This run uses the IHP SG13G2 PDK with a modified .lib file. The gates' delay, capacitance and power values were changed, so the results differ from those of the original IHP SG13G2. The other PDK files (.lef, .gds, wire RC) are unchanged.

[src/rtl/fluid_rr_arbiter.sv]
// Round-robin arbiter sharing one fluid (Valid/Retry) stage between NumInp requesters,
// with a 2-entry FIFO output buffer. Optional packet locking via `FLUID_ARB_LOCK_EN.
module fluid_rr_arbiter #(
    parameter  int Size   = 8,
    parameter  int NumInp = 4,
    localparam int IdxW   = $clog2(NumInp)
) (
    input  logic                   clk,
    input  logic                   reset,
    input  logic                   clear,
    input  logic [NumInp*Size-1:0] inp_data,
    input  logic [NumInp-1:0]      inpValid,
`ifdef FLUID_ARB_LOCK_EN
    input  logic [NumInp-1:0]      inpLast,
`endif
    output logic [NumInp-1:0]      inpRetry,
    output logic [Size-1:0]        q,
    output logic [IdxW-1:0]        qSrc,
    output logic                   qValid,
    input  logic                   qRetry
);

    logic [Size-1:0] buf_data [2];
    logic [IdxW-1:0] buf_src  [2];
    logic            head;
    logic [1:0]      count;
    logic [IdxW-1:0] ptr;

    logic            flush;
    logic            full;
    logic            grant;
    logic [IdxW-1:0] win;
    logic [IdxW-1:0] ptr_next;
    logic            push;
    logic            pop;
    logic            wr_idx;

`ifdef FLUID_ARB_LOCK_EN
    logic            locked;
    logic [IdxW-1:0] lock_src;
`endif

    assign flush  = reset | clear;
    assign full   = (count == 2'd2);
    assign qValid = (count != 2'd0);
    assign q      = buf_data[head];
    assign qSrc   = buf_src[head];
    assign push   = grant & ~full & ~flush;
    assign pop    = qValid & ~qRetry;
    // The tail slot sits one past the head when a single entry is held.
    assign wr_idx = head ^ count[0];
    assign ptr_next = (win == IdxW'(NumInp - 1)) ? '0 : win + 1'b1;

    // First valid requester at or after ptr, wrapping modulo NumInp.
    // NOTE: every always_comb output gets a default first so no latch is inferred.
    always_comb begin
        grant = 1'b0;
        win   = '0;
        for (int k = 0; k < NumInp; k++) begin
            if (!grant && inpValid[(int'(ptr) + k) % NumInp]) begin
                grant = 1'b1;
                win   = IdxW'((int'(ptr) + k) % NumInp);
            end
        end
`ifdef FLUID_ARB_LOCK_EN
        if (locked) begin
            grant = inpValid[lock_src];
            win   = lock_src;
        end
`endif
    end

    always_comb begin
        inpRetry = '1;
        if (push) inpRetry[win] = 1'b0;
    end

    // NOTE: state uses non-blocking assignments; the buffer storage is reset too
    // because q/qSrc read it directly and must show 0 after reset or clear.
    always_ff @(posedge clk) begin
        if (flush) begin
            buf_data[0] <= '0;
            buf_data[1] <= '0;
            buf_src[0]  <= '0;
            buf_src[1]  <= '0;
            head        <= 1'b0;
            count       <= 2'd0;
            ptr         <= '0;
`ifdef FLUID_ARB_LOCK_EN
            locked      <= 1'b0;
            lock_src    <= '0;
`endif
        end else begin
            if (push) begin
                buf_data[wr_idx] <= inp_data[win*Size +: Size];
                buf_src[wr_idx]  <= win;
            end
            if (pop) head <= ~head;
            case ({push, pop})
                2'b10:   count <= count + 2'd1;
                2'b01:   count <= count - 2'd1;
                default: count <= count;
            endcase
            if (push) begin
`ifdef FLUID_ARB_LOCK_EN
                if (inpLast[win]) begin
                    locked <= 1'b0;
                    ptr    <= ptr_next;
                end else begin
                    locked   <= 1'b1;
                    lock_src <= win;
                end
`else
                ptr <= ptr_next;
`endif
            end
        end
    end

endmodule

[config.mk]
export PLATFORM = ihp-sg13g2
export DESIGN_NAME = fluid_rr_arbiter
export DESIGN_NICKNAME = d
export VERILOG_FILES = /design/src/rtl/fluid_rr_arbiter.sv
export SDC_FILE = /design/constraint.sdc
export NUM_CORES = 1
export LEC_CHECK = 0
export ABC_AREA = 1
export BUFFER_PORTS_ARGS = -buffer_cell sg13g2_buf_2
export CORE_MARGIN = 24
export CORE_UTILIZATION = 40
export CTS_CLUSTER_SIZE = 8
export DETAILED_ROUTE_END_ITERATION = 8
export LIB_FILES = /design/modified/sg13g2_stdcell_typ_1p20V_25C.lib
export PLACE_DENSITY = 0.67
export SYNTH_ARGS = -nofsm -noshare
export SYNTH_HDL_FRONTEND = slang
export SYNTH_SLANG_ARGS = --single-unit
export TNS_END_PERCENT = 20
[constraint.sdc]
create_clock -name clk -period 1.2 [get_ports clk]
set_clock_uncertainty 0.05 [all_clocks]
set_input_delay 0.06 -clock clk [delete_from_list [all_inputs] [get_ports clk]]
set_output_delay 0.06 -clock clk [all_outputs]
set_load 0.01 [all_outputs]
[ihp-sg13g2_excerpts/config.mk]
# From ihp-sg13g2/config.mk (excerpt)
# A value set with ?= is a default, which the design's own settings replace.
export DONT_USE_CELLS += \
sg13g2_lgcp_1 \
sg13g2_sighold \
sg13g2_slgcp_1 \
sg13g2_dfrbp_2
export MIN_ROUTING_LAYER    ?= Metal2
export MAX_ROUTING_LAYER    ?= Metal5
[ihp-sg13g2_excerpts/tech.lef]
# From ihp-sg13g2/lef/sg13g2_tech.lef (excerpt)
LAYER Metal2
  TYPE ROUTING ;
  DIRECTION VERTICAL ;
  PITCH 0.48 ;
  WIDTH 0.20 ;
END Metal2
LAYER Metal3
  TYPE ROUTING ;
  DIRECTION HORIZONTAL ;
  PITCH 0.42 ;
  WIDTH 0.20 ;
END Metal3
LAYER Metal4
  TYPE ROUTING ;
  DIRECTION VERTICAL ;
  PITCH 0.48 ;
  WIDTH 0.20 ;
END Metal4
LAYER Metal5
  TYPE ROUTING ;
  DIRECTION HORIZONTAL ;
  PITCH 0.42 ;
  WIDTH 0.20 ;
END Metal5
# From ihp-sg13g2/lef/sg13g2_stdcell.lef (excerpt)
SITE CoreSite
  CLASS CORE ;
  SIZE 0.48 BY 3.78 ;
END CoreSite
[ihp-sg13g2_excerpts/setRC.tcl]
# From ihp-sg13g2/setRC.tcl (excerpt)
# kohm/um and pF/um, for estimates until the routed wires are extracted.
set_layer_rc -layer Metal2 -resistance 2.53519E-03 -capacitance 1.69121E-04
set_layer_rc -layer Metal3 -resistance 1.54329E-03 -capacitance 1.82832E-04
set_layer_rc -layer Metal4 -resistance 6.31424E-04 -capacitance 1.66454E-04
set_layer_rc -layer Metal5 -resistance 6.84051E-04 -capacitance 8.57431E-05
set_wire_rc -signal -resistance 2.07259E-03 -capacitance 1.73072E-04
set_wire_rc -clock -resistance 2.48603E-03 -capacitance 1.44812E-04
[ihp-sg13g2_excerpts/modified/cells.lib]
/* modified .lib: these are not the original PDK's values */
/* An excerpt, not the whole library; the values are the modified ones that the flow read. Cells:
   for some kinds of gate, the type with the most total area after synthesis of run 1. Some cells of
   the worst setup path after layout of run 1 are included. Delay tables are given for some arcs of
   that path, cut to the rows and columns near its slews and loads. The other tables are samples,
   cut to their first index points. Everything else is left out. */
/* /design/modified/sg13g2_stdcell_typ_1p20V_25C.lib (modified) */
library (sg13g2_stdcell_typ_1p20V_25C) {
  delay_model : table_lookup;
  capacitive_load_unit (1,pf);
  leakage_power_unit : "1pW";
  time_unit : "1ns";
  voltage_unit : "1V";
  nom_voltage : 1.2;
  power_lut_template (POWER_7x7ds1) {
    variable_1 : input_transition_time;
    variable_2 : total_output_net_capacitance;
  }
  lu_table_template (TIMING_DELAY_7x7ds1) {
    variable_1 : input_net_transition;
    variable_2 : total_output_net_capacitance;
  }
  power_lut_template (passive_POWER_7x1ds1) {
    variable_1 : input_transition_time;
  }
  cell (sg13g2_a21o_1) {
    area : 12.7008;
    cell_leakage_power : 193.121;
    pin (X) {
      direction : "output";
      function : "((A1*A2)+B1)";
      max_capacitance : 0.3;
      timing () {
        related_pin : "A1";
        timing_sense : positive_unate;
        timing_type : combinational;
        cell_rise (TIMING_DELAY_7x7ds1) {
          index_1 ("0.0186, 0.0966");
          index_2 ("0.001, 0.0234, 0.039");
          values ( \
            "0.0848071, 0.159033, 0.205247", \
            "0.122475, 0.196832, 0.243024" \
          );
        }
      }
    }
    pin (A1) {
      direction : "input";
      capacitance : 0.00282628;
      rise_capacitance : 0.00281838;
      fall_capacitance : 0.0028342;
    }
    pin (A2) {
      direction : "input";
      capacitance : 0.00291963;
      rise_capacitance : 0.00296545;
      fall_capacitance : 0.00287381;
    }
    pin (B1) {
      direction : "input";
      capacitance : 0.0027369;
      rise_capacitance : 0.0028038;
      fall_capacitance : 0.00267;
    }
  }
  cell (sg13g2_and2_2) {
    area : 10.8864;
    cell_leakage_power : 214.526;
    pin (X) {
      direction : "output";
      function : "(A*B)";
      max_capacitance : 0.6;
      timing () {
        related_pin : "B";
        timing_sense : positive_unate;
        timing_type : combinational;
        cell_rise (TIMING_DELAY_7x7ds1) {
          index_1 ("0.0186, 0.0966");
          index_2 ("0.001, 0.0468, 0.078");
          values ( \
            "0.0535567, 0.101815, 0.129113", \
            "0.0743913, 0.123087, 0.150418" \
          );
        }
      }
    }
    pin (A) {
      direction : "input";
      capacitance : 0.0026148;
      rise_capacitance : 0.00261892;
      fall_capacitance : 0.00261067;
    }
    pin (B) {
      direction : "input";
      capacitance : 0.00262982;
      rise_capacitance : 0.00268975;
      fall_capacitance : 0.00256988;
    }
  }
  cell (sg13g2_buf_4) {
    area : 14.5152;
    pin (X) {
      direction : "output";
      function : "A";
      max_capacitance : 1.2;
      timing () {
        related_pin : "A";
        timing_sense : positive_unate;
        timing_type : combinational;
        cell_rise (TIMING_DELAY_7x7ds1) {
          index_1 ("0.0186, 0.0966");
          index_2 ("0.001, 0.0936, 0.156");
          values ( \
            "0.0503125, 0.103995, 0.135251", \
            "0.079919, 0.134441, 0.165534" \
          );
        }
      }
    }
    pin (A) {
      direction : "input";
      capacitance : 0.00470173;
      rise_capacitance : 0.00490118;
      fall_capacitance : 0.00450229;
    }
  }
  cell (sg13g2_buf_8) {
    area : 23.5872;
    cell_leakage_power : 429.468;
    pin (X) {
      direction : "output";
      function : "A";
      max_capacitance : 2.4;
    }
    pin (A) {
      direction : "input";
      capacitance : 0.0108785;
      rise_capacitance : 0.0110602;
      fall_capacitance : 0.0106969;
    }
  }
  cell (sg13g2_dfrbpq_1) {
    area : 48.9888;
    cell_leakage_power : 520.726;
    pin (Q) {
      direction : "output";
      function : "IQ";
      max_capacitance : 0.3;
    }
    pin (CLK) {
      direction : "input";
      capacitance : 0.00354519;
      rise_capacitance : 0.00380077;
      fall_capacitance : 0.00324701;
      internal_power () {
        rise_power (passive_POWER_7x1ds1) {
          index_1 ("0.0186, 0.0966");
          values ( \
            "0.0159074, 0.0153511" \
          );
        }
      }
    }
    pin (D) {
      direction : "input";
      capacitance : 0.00181711;
      rise_capacitance : 0.0018042;
      fall_capacitance : 0.00183004;
    }
    pin (RESET_B) {
      direction : "input";
      capacitance : 0.00651092;
      rise_capacitance : 0.00652364;
      fall_capacitance : 0.00650033;
    }
    ff (IQ,IQN) {
      clear : "RESET_B'";
      clocked_on : "CLK";
      next_state : "D";
    }
  }
  cell (sg13g2_dfrbpq_2) {
    area : 50.8032;
    pin (Q) {
      direction : "output";
      function : "IQ";
      max_capacitance : 0.6;
      timing () {
        related_pin : "CLK";
        timing_sense : non_unate;
        timing_type : rising_edge;
        cell_rise (TIMING_DELAY_7x7ds1) {
          index_1 ("0.0186, 0.0966");
          index_2 ("0.001, 0.0468");
          values ( \
            "0.123934, 0.177041", \
            "0.151721, 0.204821" \
          );
        }
      }
    }
    pin (CLK) {
      direction : "input";
      capacitance : 0.0035572;
      rise_capacitance : 0.00381321;
      fall_capacitance : 0.00325851;
    }
    pin (D) {
      direction : "input";
      capacitance : 0.0018218;
      rise_capacitance : 0.00180906;
      fall_capacitance : 0.00183455;
    }
    pin (RESET_B) {
      direction : "input";
      capacitance : 0.00656732;
      rise_capacitance : 0.00658058;
      fall_capacitance : 0.00655628;
    }
    ff (IQ,IQN) {
      clear : "RESET_B'";
      clocked_on : "CLK";
      next_state : "D";
    }
  }
  cell (sg13g2_inv_1) {
    area : 5.4432;
    cell_leakage_power : 66.7834;
    pin (Y) {
      direction : "output";
      function : "!(A)";
      max_capacitance : 0.3;
      timing () {
        related_pin : "A";
        timing_sense : negative_unate;
        timing_type : combinational;
        cell_fall (TIMING_DELAY_7x7ds1) {
          index_1 ("0.0186, 0.0966");
          index_2 ("0.001, 0.0234, 0.039");
          values ( \
            "0.0129245, 0.0468963, 0.0692952", \
            "0.0257947, 0.0766025, 0.101063" \
          );
        }
      }
    }
    pin (A) {
      direction : "input";
      capacitance : 0.00387106;
      rise_capacitance : 0.00394092;
      fall_capacitance : 0.00380121;
    }
  }
  cell (sg13g2_mux2_1) {
    area : 18.144;
    cell_leakage_power : 184.754;
    pin (X) {
      direction : "output";
      function : "(!S*A0)+(S*A1)";
      max_capacitance : 0.3;
      timing () {
        related_pin : "A0";
        timing_sense : positive_unate;
        timing_type : combinational;
        cell_rise (TIMING_DELAY_7x7ds1) {
          index_1 ("0.0186, 0.0966");
          index_2 ("0.001, 0.0234");
          values ( \
            "0.0528785, 0.100146", \
            "0.0766482, 0.124138" \
          );
        }
      }
      internal_power () {
        related_pin : "S";
        rise_power (POWER_7x7ds1) {
          index_1 ("0.0186, 0.0966");
          index_2 ("0.001, 0.0234");
          values ( \
            "0.0119813, 0.0124837", \
            "0.0118608, 0.0123377" \
          );
        }
      }
    }
    pin (A0) {
      direction : "input";
      capacitance : 0.00380935;
      rise_capacitance : 0.00386752;
      fall_capacitance : 0.00375117;
    }
    pin (A1) {
      direction : "input";
      capacitance : 0.00395192;
      rise_capacitance : 0.00400985;
      fall_capacitance : 0.00389398;
    }
    pin (S) {
      direction : "input";
      capacitance : 0.00691892;
      rise_capacitance : 0.00698233;
      fall_capacitance : 0.00685552;
    }
  }
  cell (sg13g2_nand2_1) {
    area : 7.2576;
    cell_leakage_power : 60.1217;
    pin (Y) {
      direction : "output";
      function : "!(A*B)";
      max_capacitance : 0.3;
      internal_power () {
        related_pin : "B";
        rise_power (POWER_7x7ds1) {
          index_1 ("0.0186, 0.0966, 0.174");
          index_2 ("0.001, 0.0234, 0.039");
          values ( \
            "0.00174552, 0.00187754, 0.00185545", \
            "0.00160901, 0.00175573, 0.00176038", \
            "0.00171311, 0.00170054, 0.00173375" \
          );
        }
      }
    }
    pin (A) {
      direction : "input";
      capacitance : 0.00354969;
      rise_capacitance : 0.003601;
      fall_capacitance : 0.00349839;
    }
    pin (B) {
      direction : "input";
      capacitance : 0.00366309;
      rise_capacitance : 0.00380812;
      fall_capacitance : 0.00351805;
    }
  }
  cell (sg13g2_nand3_1) {
    area : 9.072;
    pin (Y) {
      direction : "output";
      function : "!(A*B*C)";
      max_capacitance : 0.3;
      timing () {
        related_pin : "A";
        timing_sense : negative_unate;
        timing_type : combinational;
        cell_fall (TIMING_DELAY_7x7ds1) {
          index_1 ("0.0186, 0.0966, 0.174");
          index_2 ("0.001, 0.0234");
          values ( \
            "0.0294328, 0.120763", \
            "0.0465118, 0.145444", \
            "0.0573742, 0.16906" \
          );
        }
      }
    }
    pin (A) {
      direction : "input";
      capacitance : 0.00354212;
      rise_capacitance : 0.00358636;
      fall_capacitance : 0.00349787;
    }
    pin (B) {
      direction : "input";
      capacitance : 0.00370167;
      rise_capacitance : 0.00383134;
      fall_capacitance : 0.00357201;
    }
    pin (C) {
      direction : "input";
      capacitance : 0.00366438;
      rise_capacitance : 0.00381331;
      fall_capacitance : 0.00351545;
    }
  }
  cell (sg13g2_nor2_2) {
    area : 10.8864;
    cell_leakage_power : 192.399;
    pin (Y) {
      direction : "output";
      function : "!(A+B)";
      max_capacitance : 0.3;
      timing () {
        related_pin : "A";
        timing_sense : negative_unate;
        timing_type : combinational;
        cell_rise (TIMING_DELAY_7x7ds1) {
          index_1 ("0.0186, 0.0966, 0.174");
          index_2 ("0.001, 0.0234");
          values ( \
            "0.0390007, 0.105141", \
            "0.0621008, 0.135529", \
            "0.0738445, 0.159123" \
          );
        }
      }
    }
    pin (A) {
      direction : "input";
      capacitance : 0.00632562;
      rise_capacitance : 0.00627578;
      fall_capacitance : 0.00637545;
    }
    pin (B) {
      direction : "input";
      capacitance : 0.00610871;
      rise_capacitance : 0.00626872;
      fall_capacitance : 0.00594869;
    }
  }
  cell (sg13g2_o21ai_1) {
    area : 9.072;
    cell_leakage_power : 158.3;
    pin (Y) {
      direction : "output";
      function : "!((A1+A2)*B1)";
      max_capacitance : 0.3;
      timing () {
        related_pin : "A1";
        timing_sense : negative_unate;
        timing_type : combinational;
        cell_rise (TIMING_DELAY_7x7ds1) {
          index_1 ("0.0186, 0.0966, 0.174");
          index_2 ("0.001, 0.0234, 0.039");
          values ( \
            "0.0481259, 0.161011, 0.238308", \
            "0.0686508, 0.184343, 0.261844", \
            "0.0819965, 0.204311, 0.282095" \
          );
        }
      }
    }
    pin (A1) {
      direction : "input";
      capacitance : 0.00337155;
      rise_capacitance : 0.00346418;
      fall_capacitance : 0.00327892;
    }
    pin (A2) {
      direction : "input";
      capacitance : 0.0033406;
      rise_capacitance : 0.00352754;
      fall_capacitance : 0.00315366;
    }
    pin (B1) {
      direction : "input";
      capacitance : 0.00320963;
      rise_capacitance : 0.00329962;
      fall_capacitance : 0.00311964;
    }
  }
  cell (sg13g2_tiehi) {
    area : 7.2576;
    cell_leakage_power : 43.5496;
    pin (L_HI) {
      direction : "output";
      function : "1";
    }
  }
  cell (sg13g2_xor2_1) {
    area : 14.5152;
    cell_leakage_power : 164.487;
    pin (X) {
      direction : "output";
      function : "(A^B)";
      max_capacitance : 0.3;
      timing () {
        related_pin : "A";
        timing_sense : non_unate;
        timing_type : combinational;
        cell_rise (TIMING_DELAY_7x7ds1) {
          index_1 ("0.0186, 0.0966, 0.174");
          index_2 ("0.001, 0.0234");
          values ( \
            "0.0346485, 0.112494", \
            "0.0515304, 0.132023", \
            "0.0618615, 0.148462" \
          );
        }
      }
    }
    pin (A) {
      direction : "input";
      capacitance : 0.00706668;
      rise_capacitance : 0.00715079;
      fall_capacitance : 0.00698256;
    }
    pin (B) {
      direction : "input";
      capacitance : 0.0063168;
      rise_capacitance : 0.00641663;
      fall_capacitance : 0.00621697;
    }
  }
}
The following results are with the modified .lib, not the original.
# ---- After elaboration in Yosys (flattened, before gate mapping)
# Memories as Yosys holds them, arrays and structs flattened. A register that Yosys moved wholly into a read port is not among the register bits.
# Cells that the tools add are included.
dict set report word_totals {
  reg_bits 5
  ramBits 20
  inputBits 40
  out_inout_bits 15
  elab_cells 88
  n_memories 2
}
# name words width read_ports rd_ports_with_merged_regs write_ports line_no
set mem_list {}
lappend mem_list {buf_data 2 8 1 1 2 23} ;# logic [Size-1:0] buf_data [2];
lappend mem_list {buf_src 2 2 1 1 2 24} ;# logic [IdxW-1:0] buf_src [2];
dict set report classes {
  n_addsub 6
  n_lt_le_gt_ge 6
  n_eq_ne 4
  shift 1
  mux 39
  bitwise 13
  reduce_logical 14
}
# op n
set op_table {}
lappend op_table {{indexed part select 32 x 6 -> 8 bit} 1}
lappend op_table {{two-way mux 1 bit} 25}
lappend op_table {{< comparator 3 x 4 -> 1 bit, second input constant} 3}
lappend op_table {{two-way mux 2 bit} 6}
lappend op_table {{binary-select mux 1 bit (select 2 bit)} 4}
lappend op_table {{two-way mux 8 bit} 1}
lappend op_table {{OR reduction 2 bit} 4}
lappend op_table {{OR reduction 8 bit} 1}
lappend op_table {{adder 2 x 1 -> 2 bit, second input constant} 3}
lappend op_table {{equality test 2 bit, second input constant} 3}
lappend op_table {{< comparator 2 x 3 -> 1 bit, second input constant} 2}
lappend op_table {{adder 2 bit, second input constant} 2}
lappend op_table {{logical AND 1 bit} 4}
lappend op_table {{two-way mux 4 bit} 1}
lappend op_table {{NOT 1 bit} 4}
lappend op_table {{NOT 4 bit} 1}
lappend op_table {{case mux 2 bit (2 select lines)} 1}
lappend op_table {{nonzero test 2 bit} 2}
lappend op_table {{AND 1 bit} 3}
lappend op_table {{AND 1 bit, first input constant} 3}
lappend op_table {{logical NOT 1 bit} 3}
lappend op_table {{demux 1 bit (select 2 bit)} 1}
lappend op_table {{equality test 2 x 1 -> 1 bit, second input constant} 1}
lappend op_table {{greater-or-equal comparator 2 x 1 -> 1 bit, second input constant} 1}
lappend op_table {{other kinds (3)} 3}

# ---- Logic depth before layout (Yosys ltp)
# Gate-level depths: netlist of run 1.
dict set report logic_depth {
  ltp_word 21
  ltp_mapped 18
  ltp_nobuf 17
}

# ---- Worst setup path before layout of run 1
# OpenSTA, ideal clock, no wires.
dict set report synth_timing {
  path_type {register -> register}
  from {reg ptr[0]}
  to {reg ptr[1]}
  setup_ns 0.084
  t_arrival_ns 0.808
  required_time_ns 1.066
  setup_slack_ns 0.258
  stages_incl_launch_ff 13
  n_path_buf 2
  period_less_slack_ns 0.942
  cell_sequence {dfrbpq_1 buf_16 xnor2_1 nand2_2 and2_2 nand3_1 nand3_1 inv_2 buf_8 nand3_1 nand3_1 nand2_1 inv_1}
}
dict set report synth_via {
  elab_chain_cells 14
  elab_cells_between_ends 33
  cone_classes {add/sub: 4; eq/ne: 1; mux: 20; bitwise: 2; reduce/logical: 6}
}
# item line_no
set synth_lines {}
lappend synth_lines {{start: declaration} 27} ;# logic [IdxW-1:0] ptr;
lappend synth_lines {{start signal: assignment} 114} ;# ptr <= ptr_next;
lappend synth_lines {{adder 2 x 1 -> 2 bit or binary-select mux 1 bit (select 2 bit) (tied branches)} {60, 62}}
lappend synth_lines {{binary-select mux 1 bit (select 2 bit) or two-way mux 1 bit (tied branches)} 60} ;# if (!grant && inpValid[(int'(ptr) + k) % NumInp]) begin
lappend synth_lines {{two-way mux 1 bit (not written as such)} 60}
lappend synth_lines {{two-way mux 1 bit (not written as such) or logical NOT 1 bit (tied branches)} 60}
lappend synth_lines {{logical AND 1 bit} 60}
lappend synth_lines {{two-way mux 1 bit} 60}
lappend synth_lines {{logical NOT 1 bit} 60}
lappend synth_lines {{logical AND 1 bit} 60}
lappend synth_lines {{two-way mux 1 bit} 60}
lappend synth_lines {{logical NOT 1 bit} 60}
lappend synth_lines {{logical AND 1 bit} 60}
lappend synth_lines {{two-way mux 2 bit or two-way mux 1 bit (tied branches)} 60}
lappend synth_lines {{adder 2 x 1 -> 2 bit (tied with other cells)} 52} ;# assign ptr_next = (win == IdxW'(NumInp - 1)) ? '0 : win + 1'b1;
lappend synth_lines {{two-way mux 2 bit or AND 1 bit (tied branches)} {52, 48}}
# Several ways; a longest one is shown, not always the timed one. The select of a mux whose other input is x is not followed.
# A chain may end at the register's enable or synchronous reset.

# ---- Final worst setup path of run 1
dict set report layout_timing {
  from {reg ptr[0]}
  to {out inpRetry[2]}
}
dict set report layout_via {
  elab_chain_cells 18
  elab_cells_between_ends 37
  cone_classes {add/sub: 3; order compare: 2; mux: 22; bitwise: 3; reduce/logical: 7}
}
# item line_no
set layout_lines {}
lappend layout_lines {{adder 2 x 1 -> 2 bit or binary-select mux 1 bit (select 2 bit) (tied branches)} {60, 62}}
lappend layout_lines {{binary-select mux 1 bit (select 2 bit) or two-way mux 1 bit (tied branches)} 60}
lappend layout_lines {{two-way mux 1 bit (not written as such)} 60}
lappend layout_lines {{two-way mux 1 bit (not written as such) or logical NOT 1 bit (tied branches)} 60}
lappend layout_lines {{logical AND 1 bit} 60}
lappend layout_lines {{two-way mux 1 bit} 60}
lappend layout_lines {{logical NOT 1 bit} 60}
lappend layout_lines {{logical AND 1 bit} 60}
lappend layout_lines {{[... 2 more ...]} -}
lappend layout_lines {{logical AND 1 bit} 60}
lappend layout_lines {{two-way mux 2 bit} 60}
lappend layout_lines {{< comparator 2 x 3 -> 1 bit (not written as such) or greater-or-equal comparator 2 x 1 -> 1 bit (tied branches)} 75} ;# if (push) inpRetry[win] = 1'b0;
lappend layout_lines {{logical AND 1 bit (not written as such)} 75}
lappend layout_lines {{two-way mux 1 bit (not written as such)} 75}
lappend layout_lines {{demux 1 bit (select 2 bit)} 75}
lappend layout_lines {{NOT 4 bit (no line)} -}
lappend layout_lines {{two-way mux 4 bit *} 75}
lappend layout_lines {{end: declaration} 16} ;# output logic [NumInp-1:0] inpRetry,
# Every way passes the cells marked *; elsewhere a longest branch is shown, timed or not. The select of a mux whose other input is x is not followed.

# ---- The excerpt's cells in the synthesized netlist of run 1
# lib_cell n area_um2
set synth_cells_by_type {}
lappend synth_cells_by_type {dfrbpq_1 26 1273.7}
lappend synth_cells_by_type {nand2_1 89 645.9}
lappend synth_cells_by_type {nand3_1 42 381.0}
lappend synth_cells_by_type {mux2_1 10 181.4}
lappend synth_cells_by_type {o21ai_1 19 172.4}
lappend synth_cells_by_type {inv_1 27 147.0}
lappend synth_cells_by_type {buf_8 3 70.8}
lappend synth_cells_by_type {buf_4 3 43.5}
lappend synth_cells_by_type {xor2_1 3 43.5}
lappend synth_cells_by_type {and2_2 2 21.8}
lappend synth_cells_by_type {a21o_1 1 12.7}
lappend synth_cells_by_type {nor2_2 1 10.9}
lappend synth_cells_by_type {tiehi 1 7.3}
lappend synth_cells_by_type {{types not in the excerpt (9)} 33 379.2}
lappend synth_cells_by_type {total 260 3391.1}

# ---- Cell delays on the worst setup path of the routed design of run 1
# Loads are pin plus wire capacitance. Wire resistance can move a delay away from a plain table lookup.
dict set report layout_path_start {
  path_type {register -> output}
  launch_clk_at_ns 0.1412
}
# lib_cell arc edges wire_delay_in_ns in_slew_ns load_cap_pF arc_delay_ns out_arrival_ns
set layout_arcs {}
lappend layout_arcs {dfrbpq_2 {CLK -> Q} {rise -> rise} 0.0000 0.0409 0.0342 0.1703 0.3115}
lappend layout_arcs {buf_8 {A -> X} {rise -> rise} 0.0002 0.0592 0.0618 0.0702 0.3819}
lappend layout_arcs {nand2_1 {B -> Y} {rise -> fall} 0.0003 0.0310 0.0082 0.0467 0.4289}
lappend layout_arcs {nand2_1 {B -> Y} {fall -> rise} 0.0000 0.0384 0.0038 0.0279 0.4568}
lappend layout_arcs {and2_2 {B -> X} {rise -> rise} 0.0000 0.0216 0.0200 0.0743 0.5312}
lappend layout_arcs {inv_1 {A -> Y} {rise -> fall} 0.0002 0.0350 0.0102 0.0310 0.5624}
lappend layout_arcs {nand2_1 {B -> Y} {fall -> rise} 0.0000 0.0256 0.0082 0.0333 0.5957}
lappend layout_arcs {nand3_1 {A -> Y} {rise -> fall} 0.0001 0.0307 0.0121 0.0778 0.6737}
lappend layout_arcs {nand2_2 {A -> Y} {fall -> rise} 0.0002 0.0805 0.0358 0.0665 0.7404}
lappend layout_arcs {buf_4 {A -> X} {rise -> rise} 0.0006 0.0611 0.0340 0.0855 0.8265}
lappend layout_arcs {nand3_1 {B -> Y} {rise -> fall} 0.0002 0.0355 0.0123 0.0859 0.9126}
lappend layout_arcs {buf_2 {A -> X} {fall -> fall} 0.0002 0.0833 0.0125 0.0758 0.9886}
dict set report layout_capture {
  t_arrival_ns 0.9887
  required_time_ns 1.0900
  setup_slack_ns 0.1013
}

The following results are with the modified .lib, not the original.
==> results of run 1 <==
## state kept, by name, summed over array words and instances (netlist names), named ones only
signal and flops:
buf_src 4, ptr 2, buf_data 16, head 1
count 2
## power by group
part | switching [mW] | internal, mW
registers | 0.0202 | 1.77
logic | 0.298 | 0.178
clock network | 0.229 | 0.137
total | 0.547 | 2.09
## worst min path at each step
stage	from	endpoint	slack, ps	cells after the start
after floorplan	clear	ptr[0]$_SDFFE_PP0P_	120	3
after global placement	buf_src[1][0]$_SDFFCE_PN0P_	buf_src[1][0]$_SDFFCE_PN0P_	150	2
after detailed placement	buf_src[1][0]$_SDFFCE_PN0P_	buf_src[1][0]$_SDFFCE_PN0P_	150	2
after CTS	qRetry	flip-flop	70	6
after global routing	inp_data[25]	buf_data[1][1]$_SDFFCE_PN0P_	80	5
final	qRetry	flip-flop	70	6
## final cells by class
cell class                 count  area [µm²]  share of cell area, %
timing repair buffer          75         677                   16.2
tie                           26         189                   4.53
clock buffer                   5        72.6                   1.74
sequential                    26        1280                   30.6
inverter                      35         220                   5.27
multi-input combinational    190        1720                   41.4
clock inverter                 2        10.9                  0.261
## stage by stage
| step | worst slack (ps) | total power, mW | instances |
|---|---|---|---|
| final | 101 | 2.63 | 359 |
| after global routing | 15.0 | 2.74 | 359 |
| after CTS | 0.692 | 2.64 | 355 |
| after detailed placement | 79.4 | 2.28 | 348 |
| after global placement | 94.4 | 2.27 | 348 |
| after floorplan | 258 | 2.15 | 285 |
## repair_timing
action                                  in CTS  in global routing
resized for setup                            1                  5
pin swaps                                    0                  3
setup buffers                                0                  4
endpoints found under the setup margin       3                 15
hold buffers                                 0                  0
## cells in the mapped netlist, drive strengths merged
cell    count
nand2b      2
a21o        1
inv        35
xnor2       2
xor2        3
tiehi       1
nor2        1
and2        2
dfrbpq     26
nand4       1
o21ai      19
nand2     107
mux2       10
buf         8
nand3      42
## routing by layer
metal | wire length (µm) | global-route usage (%) | up-vias
Metal5 | 0 | 0 | -
Metal2 | 4300 | 13.3 | 736
Metal4 | 157 | 0.141 | 0
Metal3 | 3100 | 7.96 | 22
Metal1 | - | - | 1013
## logic make-up after synthesis
logic type | synth area share [%]
compound gates | 5.46
xor+xnor | 2.14
buf+inv | 11.4
flops | 37.6
mux | 5.35
other cells | 0.214
simple gates | 37.9
## critical path, stage by stage, from the launching register on
cell      delay, ps
dfrbpq_2        170
buf_8            70
nand2_1          50
nand2_1          30
and2_2           70
inv_1            30
nand2_1          30
nand3_1          80
nand2_2          70
buf_4            90
nand3_1          90
buf_2            80
==> impl_metrics.ini, run 1 <==
[yosys]
netlist_top_cells_area = dfrbpq_1, nand2_1, nand3_1, nand2_2, mux2_1
synth.avg_cell_area_um2 = 13.0
yosys_warnings = 1
synth_seq_cells = 26
yosysTopAreaCell = dfrbpq_1
syn_area_um2 = 3390
synth_top_area_share_pct = 37.6
synth_cell_types = 22
synth_seq_area_share_pct = 37.6
netlist_instances = 260

[global_routing]
first_global_vias = 1833
grt.total_usage_pct = 5.20
antenna_found_initial = 0
grt_start_max_net_pins = 9
grt_pass1_wl_mm = 11.4
gr-total-overflow = 0

[setup_path]
reg2reg_to = buf_data[1][0]$_SDFFCE_PN0P_
timing.rr.start = ptr[0]$_SDFFE_PP0P_
rrSetupSlack_ps = 120
cp_data_required_time_ps = 1090
r2r_cells = 14
path_class = reg2out
startpoint = ptr[0]$_SDFFE_PP0P_
cp-start-kind = flip-flop
cp-end-kind = primary output
crit_fanout = 6
worstSetupEndpoint = inpRetry[2]
cp.arrival_ps = 990

[final_layout]
fin_area_um2 = 4170
layout_commonest_cell = nand2_1
final_cell_mix = nand2_1, buf_2, nand3_1
fillCellCount = 506
fin_util_pct = 52.3
antenna_cells = 0
syn_to_final_growth_pct = 22.9
fin_nets = 399
drive_above_1_share_pct = 27.0

[sta]
final.period_utilization_pct = 91.6
rsz0062_at_grt = no
max_freq_ghz = 0.910
drv_fanout = 0
setup_tns_ps = 0
tightest_slew_ps = 193
finalHoldWorstSlack_ps = 73.4
slew_headroom_pct = 92.3
final_hold_viol_count = 0
fin_crit_ps = 1100
setup_viol = 0
finalMaxSlewViolations = 0

[floorplan]
coreArea_um2 = 7970
die_h_um = 140
ioPinCount = 55
dieArea_um2 = 19600
num_rows = 23
die_width_um = 140
start_util_pct = 42.5
taps = 0

[placed_design]
dp_hpwl_mm = 6.26
numPortBuffers = 54
placed_cell_area_um2 = 4030
gp_congestion = 0.518

[detailed_routing]
drt-initial-drc-count = 156
drtAntennaViolNets = 0
wire_per_inst_um = 21.1
vias = 1771
via_per_inst = 4.93
dr.pass1.iters = 4
wl_mm = 7.56
drc = 0

[clock_tree]
clock_latency_ps = 140
clock-sinks = 26
cts_buffers = 5
root_buffer = buf_4
cts_max_level = 2
clk_pin_slew_worst_paths_ps = 40
cts.path.max_buffers = 2
cts_tree = done

[power]
power_density_nw_per_um2 = 632
p_leak_nw = 193
irDropWorstVdd_v = 0.00581

[flow_run]
maxCapViolCount = 0

[outcome]
status = finished, final reports clean

[worst_hold_path]
holdCritPathClass = in2reg
Power figures use the tool's default switching activity.
==> inputs of run 2 (changes only) <==
ABC_AREA = default   (was 1)
PLACE_DENSITY = 0.68   (was 0.67)
The following results are with the modified .lib, not the original.
==> impl_metrics.ini, run 2 <==
[outcome]
status = finished, final reports clean

[global_routing]
gr-total-overflow = 0
first_global_vias = 1353
grt.total_usage_pct = 4.58
antenna_found_initial = 0
grt_start_max_net_pins = 9
grt_pass1_wl_mm = 8.81

[sta]
finalHoldWorstSlack_ps = 47.0
setup_tns_ps = 0
final_hold_viol_count = 0
drv_fanout = 0
finalMaxSlewViolations = 0
max_freq_ghz = 0.986
final.period_utilization_pct = 84.5
tightest_slew_ps = 378
fin_ws_ps = 185
slew_headroom_pct = 84.9
setup_viol = 0
fin_crit_ps = 1010
rsz0062_at_grt = no

[yosys]
yosysMostFrequentCell = mux2_1
yosysTopAreaCell = dfrbpq_1
synth_seq_area_share_pct = 43.7
synth_cell_types = 28
syn_area_um2 = 2910
netlist_top_cells_area = dfrbpq_1, mux2_1, mux4_1, and2_1, o21ai_1
synth_top_area_share_pct = 43.7
synth_seq_cells = 26
synth.avg_cell_area_um2 = 19.8
yosys_warnings = 1
netlist_instances = 147
ys.flop_type = dfrbpq_1
synth_common_cells = mux2_1, dfrbpq_1, and2_1

[clock_tree]
clk_pin_slew_worst_paths_ps = 40
clock-sinks = 26
root_buffer = buf_4
ctsHoldBuffers = 0
cts_buffers = 5
cts.path.max_buffers = 2
cts_tree = done
cts_resized = 0
cts_max_level = 2
clock_latency_ps = 140
post-cts-setup-buffers = 0

[worst_hold_path]
holdCritPathClass = in2reg
worstHoldPathCells = 3

[detailed_routing]
wl_mm = 5.78
via_per_inst = 5.23
wl_metal3_mm = 2.49
dr.pass1.iters = 3
wl_metal2_mm = 3.27
drtAntennaViolNets = 0
drt-initial-drc-count = 42
drc = 0
wire_per_inst_um = 24.3
wl_metal4_um = 24
vias = 1244

[final_layout]
antenna_cells = 0
fin_util_pct = 54.0
syn_to_final_growth_pct = 25.0
fin_cells = 238
fin_nets = 278
fillCellCount = 389
largest_reg_flops = 16
layout_commonest_cell = buf_2
largestRegisters = buf_data: 16 flops, buf_src: 4 flops
final_cell_mix = buf_2, mux2_1, dfrbpq_1, tiehi, and2_1
regMostFlops = buf_data
drive_above_1_share_pct = 26.5

[floorplan]
coreArea_um2 = 6740
die_h_um = 133
num_rows = 21
ioPinCount = 55
start_util_pct = 43.2
taps = 0
dieArea_um2 = 17800
die_width_um = 133

[placed_design]
place_inst = 231
gp_congestion = 0.502
dp_slack_ps = 218
dp_hpwl_mm = 4.91
numPortBuffers = 54

[power]
p_leak_nw = 163
power_density_nw_per_um2 = 672
irDropWorstVdd_v = 0.00317

[setup_path]
path_class = reg2out
cp-start-kind = flip-flop
r2r_cells = 6
crit_fanout = 5
cp-end-kind = primary output
cp_data_required_time_ps = 1090
cp.arrival_ps = 900

[flow_run]
maxCapViolCount = 0
[run 2: cell count changes in the layout (fill, tap and decap cells not counted), sizes merged, moves of 4 or more]
cell   before  now
o21ai      19   10
a21oi       0    4
buf        80   73
mux4        0    8
nor2        1    7
and2        2   17
nand3      42    7
nand2     107    4
or2         0    4
mux2       10   29
inv        37    7
[run 2: logic make-up (layout without fill, tap and decap cells)]
kind of cell / count (synthesis) / in the layout / share of synthesized area [%]
DFF: 26 / 26 / 43.7
buffers and inverters: 14 / 80 / 5.48
and+or+nand+nor: 51 / 51 / 15.8
muxes: 37 / 37 / 28.5
other: 1 / 26 / 0.249
xor gates and xnor gates: 2 / 2 / 0.996
AOI/OAI and AO/OA: 16 / 16 / 5.23
[run 2: stage by stage]
step | area, µm² | power (mW)
finish | 3640 | 2.45
CTS | 3640 | 2.47
global route | 3640 | 2.52
floorplan | 3100 | 2.03
global placement | 3560 | 2.11
detailed placement | 3560 | 2.12
[run 2: critical path: stages, from the launching register on]
cell      delay, ps
dfrbpq_1        170
nand2_1          50
a221oi_1        140
nand2b_1        140
buf_1           120
or2_1            90
buf_2            60
[run 2: cell type report]
type | instances | area, µm² | area share, %
clock buffers | 5 | 72.6 | 1.99
clock inverters | 2 | 10.9 | 0.299
inverters | 5 | 27.2 | 0.747
multi-input cells | 106 | 1470 | 40.5
flip-flops and latches | 26 | 1270 | 35.0
tie cells | 26 | 189 | 5.18
repair buffers | 68 | 595 | 16.3
[run 2: where the power goes]
group	internal [mW]	switching, mW
sequential	1.76	0.0166
clock	0.137	0.215
combinational	0.181	0.137
total	2.08	0.369
[run 2: metal layers]
| metal | vias up | track usage [%] | part of all wire (%) |
|---|---|---|---|
| Metal5 | - | 0 | 0 |
| Metal1 | 704 | - | - |
| Metal2 | 530 | 11.7 | 56 |
| Metal4 | 0 | 0 | 0.42 |
| Metal3 | 10 | 7.16 | 43 |
[run 2: worst paths after layout]
check | from | end | slack (ps)
max | ptr[1]$_SDFFE_PP0P_ | inpRetry[3] | 190
min | qRetry | count[1]$_SDFFE_PP0P_ | 50
max reg2reg | ptr[1]$_SDFFE_PP0P_ | buf_data[0][3]$_SDFFCE_PN0P_ | 220
min reg2reg | buf_src[0][1]$_SDFFCE_PN0P_ | buf_src[0][1]$_SDFFCE_PN0P_ | 160
==> inputs of run 3 (changes only) <==
PLACE_DENSITY = 0.71   (was 0.68)
clock period = 0.9 ns   (was 1.2 ns; I/O delays follow)
The following results are with the modified .lib, not the original.
==> impl_metrics.ini, run 3 (synthesized netlist as in run 2, its figures left out) <==
[outcome]
status = complete, but fails checks
violations = setup timing

[final_layout]
regMostFlops = buf_data
largest_reg_flops = 16
fin_area_um2 = 3760
fin_nets = 285
layout_commonest_cell = buf_2
final_cell_mix = buf_2, mux2_1, tiehi
antenna_cells = 0
fillCellCount = 391
largestRegisters = buf_data: 16 flops, buf_src: 4 flops
syn_to_final_growth_pct = 29.1
drive_above_1_share_pct = 29.4

[sta]
rsz0062_at_grt = yes
final.period_utilization_pct = 105
drv_fanout = 0
finalHoldWorstSlack_ps = 32.5
max_freq_ghz = 1.06
fin_crit_ps = 941
fin_ws_ps = -40.6
setup_viol = 10
finalMaxSlewViolations = 0
final_hold_viol_count = 0
tightest_slew_ps = 183
setup_tns_ps = -153
slew_headroom_pct = 92.7

[flow_run]
maxCapViolCount = 0

[global_routing]
antenna_found_initial = 0
gr-total-overflow = 0
grt_start_max_net_pins = 9
first_global_vias = 1339
grt_pass1_wl_mm = 9.27
grt.total_usage_pct = 4.83

[clock_tree]
clock-sinks = 26
clock_latency_ps = 140
ctsHoldBuffers = 0
cts.path.max_buffers = 2
root_buffer = buf_4
cts_max_level = 2
cts_buffers = 5
cts_tree = done
clk_pin_slew_worst_paths_ps = 40

[setup_path]
crit_top_cell = or2_1
path_cells = mux2_1, a22oi_1, nand2b_1, or2_1, or2_1, buf_2
cp.arrival_ps = 850
reg2reg_to = buf_data[0][2]$_SDFFCE_PN0P_
path_class = reg2out
cp-end-kind = primary output
timing.rr.start = ptr[1]$_SDFFE_PP0P_
worst_path_largest_cell_delay_ps = 150
cp-start-kind = flip-flop
rrSetupSlack_ps = -20
crit_fanout = 3
cp_data_required_time_ps = 810
cpMaxStageDelayCell = dfrbpq_2
r2r_cells = 7
startpoint = ptr[1]$_SDFFE_PP0P_

[detailed_routing]
via_per_inst = 5.08
vias = 1244
wl_metal2_mm = 3.42
wire_per_inst_um = 24.7
wl_metal3_mm = 2.54
wl_mm = 6.05
drtAntennaViolNets = 0
drc = 0
drt-initial-drc-count = 80
dr.pass1.iters = 4
wl_metal4_um = 92

[floorplan]
dieArea_um2 = 17800
die_h_um = 133
coreArea_um2 = 6740
taps = 0
ioPinCount = 55
start_util_pct = 43.2
num_rows = 21
die_width_um = 133

[placed_design]
gp_congestion = 0.507
numPortBuffers = 54
dp_slack_ps = -28.5
dp_hpwl_mm = 5.18
placed_cell_area_um2 = 3650

[worst_hold_path]
holdCritPathClass = in2reg
worstHoldPathCells = 4
min_from = clear
hold-path-endpoint = ptr[1]$_SDFFE_PP0P_

[power]
irDropWorstVdd_v = 0.00972
swShare_pct = 15.4
clkPwrFrac_pct = 14.3
internal_power_mw = 2.79
p_leak_nw = 157
combPwrFrac_pct = 13.8
pwr-share-seq_pct = 71.8
p_sw_mw = 0.507
power_density_nw_per_um2 = 876
[run 3: routing by layer]
layer | global-route usage, % | up-vias | share of wire [%]
Metal1 | - | 720 | -
Metal2 | 12.4 | 494 | 56
Metal3 | 7.48 | 30 | 42
Metal4 | 0 | 0 | 1.5
Metal5 | 0 | - | 0
[run 3: worst max-delay path: cells and delay by family (launching register included)]
kind,cells,cell delay [ps]
AO/OA/AOI/OAI,1,100
buffers and inverters,1,60
flip-flops,1,150
multiplexers,1,110
AND/OR/NAND/NOR,3,290
[run 3: layout make-up]
| class | count | area [µm²] | share of cell area (%) |
|---|---|---|---|
| clock buffers | 5 | 72.6 | 1.93 |
| clock inverters | 2 | 10.9 | 0.289 |
| inverters | 5 | 27.2 | 0.723 |
| multi-input cells | 106 | 1480 | 39.4 |
| flip-flops and latches | 26 | 1280 | 33.9 |
| tie cells | 26 | 189 | 5.01 |
| repair buffers | 75 | 706 | 18.8 |
[run 3: worst max-delay path by stage]
stage	end	slack, ps	depth (start not counted)
detailed placement	buf_data[0][6]$_SDFFCE_PN0P_	-30	6
global route	inpRetry[3]	-110	6
global placement	buf_data[0][0]$_SDFFCE_PN0P_	10	6
floorplan	buf_data[0][0]$_SDFFCE_PN0P_	70	6
CTS	inpRetry[3]	-50	6
finish	inpRetry[3]	-40	6
[run 3: what timing repair did]
action	CTS	global route
endpoints found under the setup margin	16	21
resized for setup	1	3
pin swaps	2	1
endpoints found under the hold margin	0	0
setup buffers	2	0
[run 3: power groups by stage]
stage / Clock, mW / Combinational [mW] / Sequential (mW)
finish: 0.473 / 0.456 / 2.37
global route: 0.540 / 0.495 / 2.37
CTS: 0.495 / 0.456 / 2.37
detailed placement: 0 / 0.454 / 2.39
global placement: 0 / 0.449 / 2.39
floorplan: 0 / 0.322 / 2.39
[run 3: per-stage QoR]
stage               utilization, %  power, mW  instances
detailed placement            54.2       2.85        236
finish                        55.8       3.30        245
global placement              54.2       2.84        236
CTS                           55.6       3.32        245
floorplan                        -       2.71        172
global route                  55.8       3.41        245
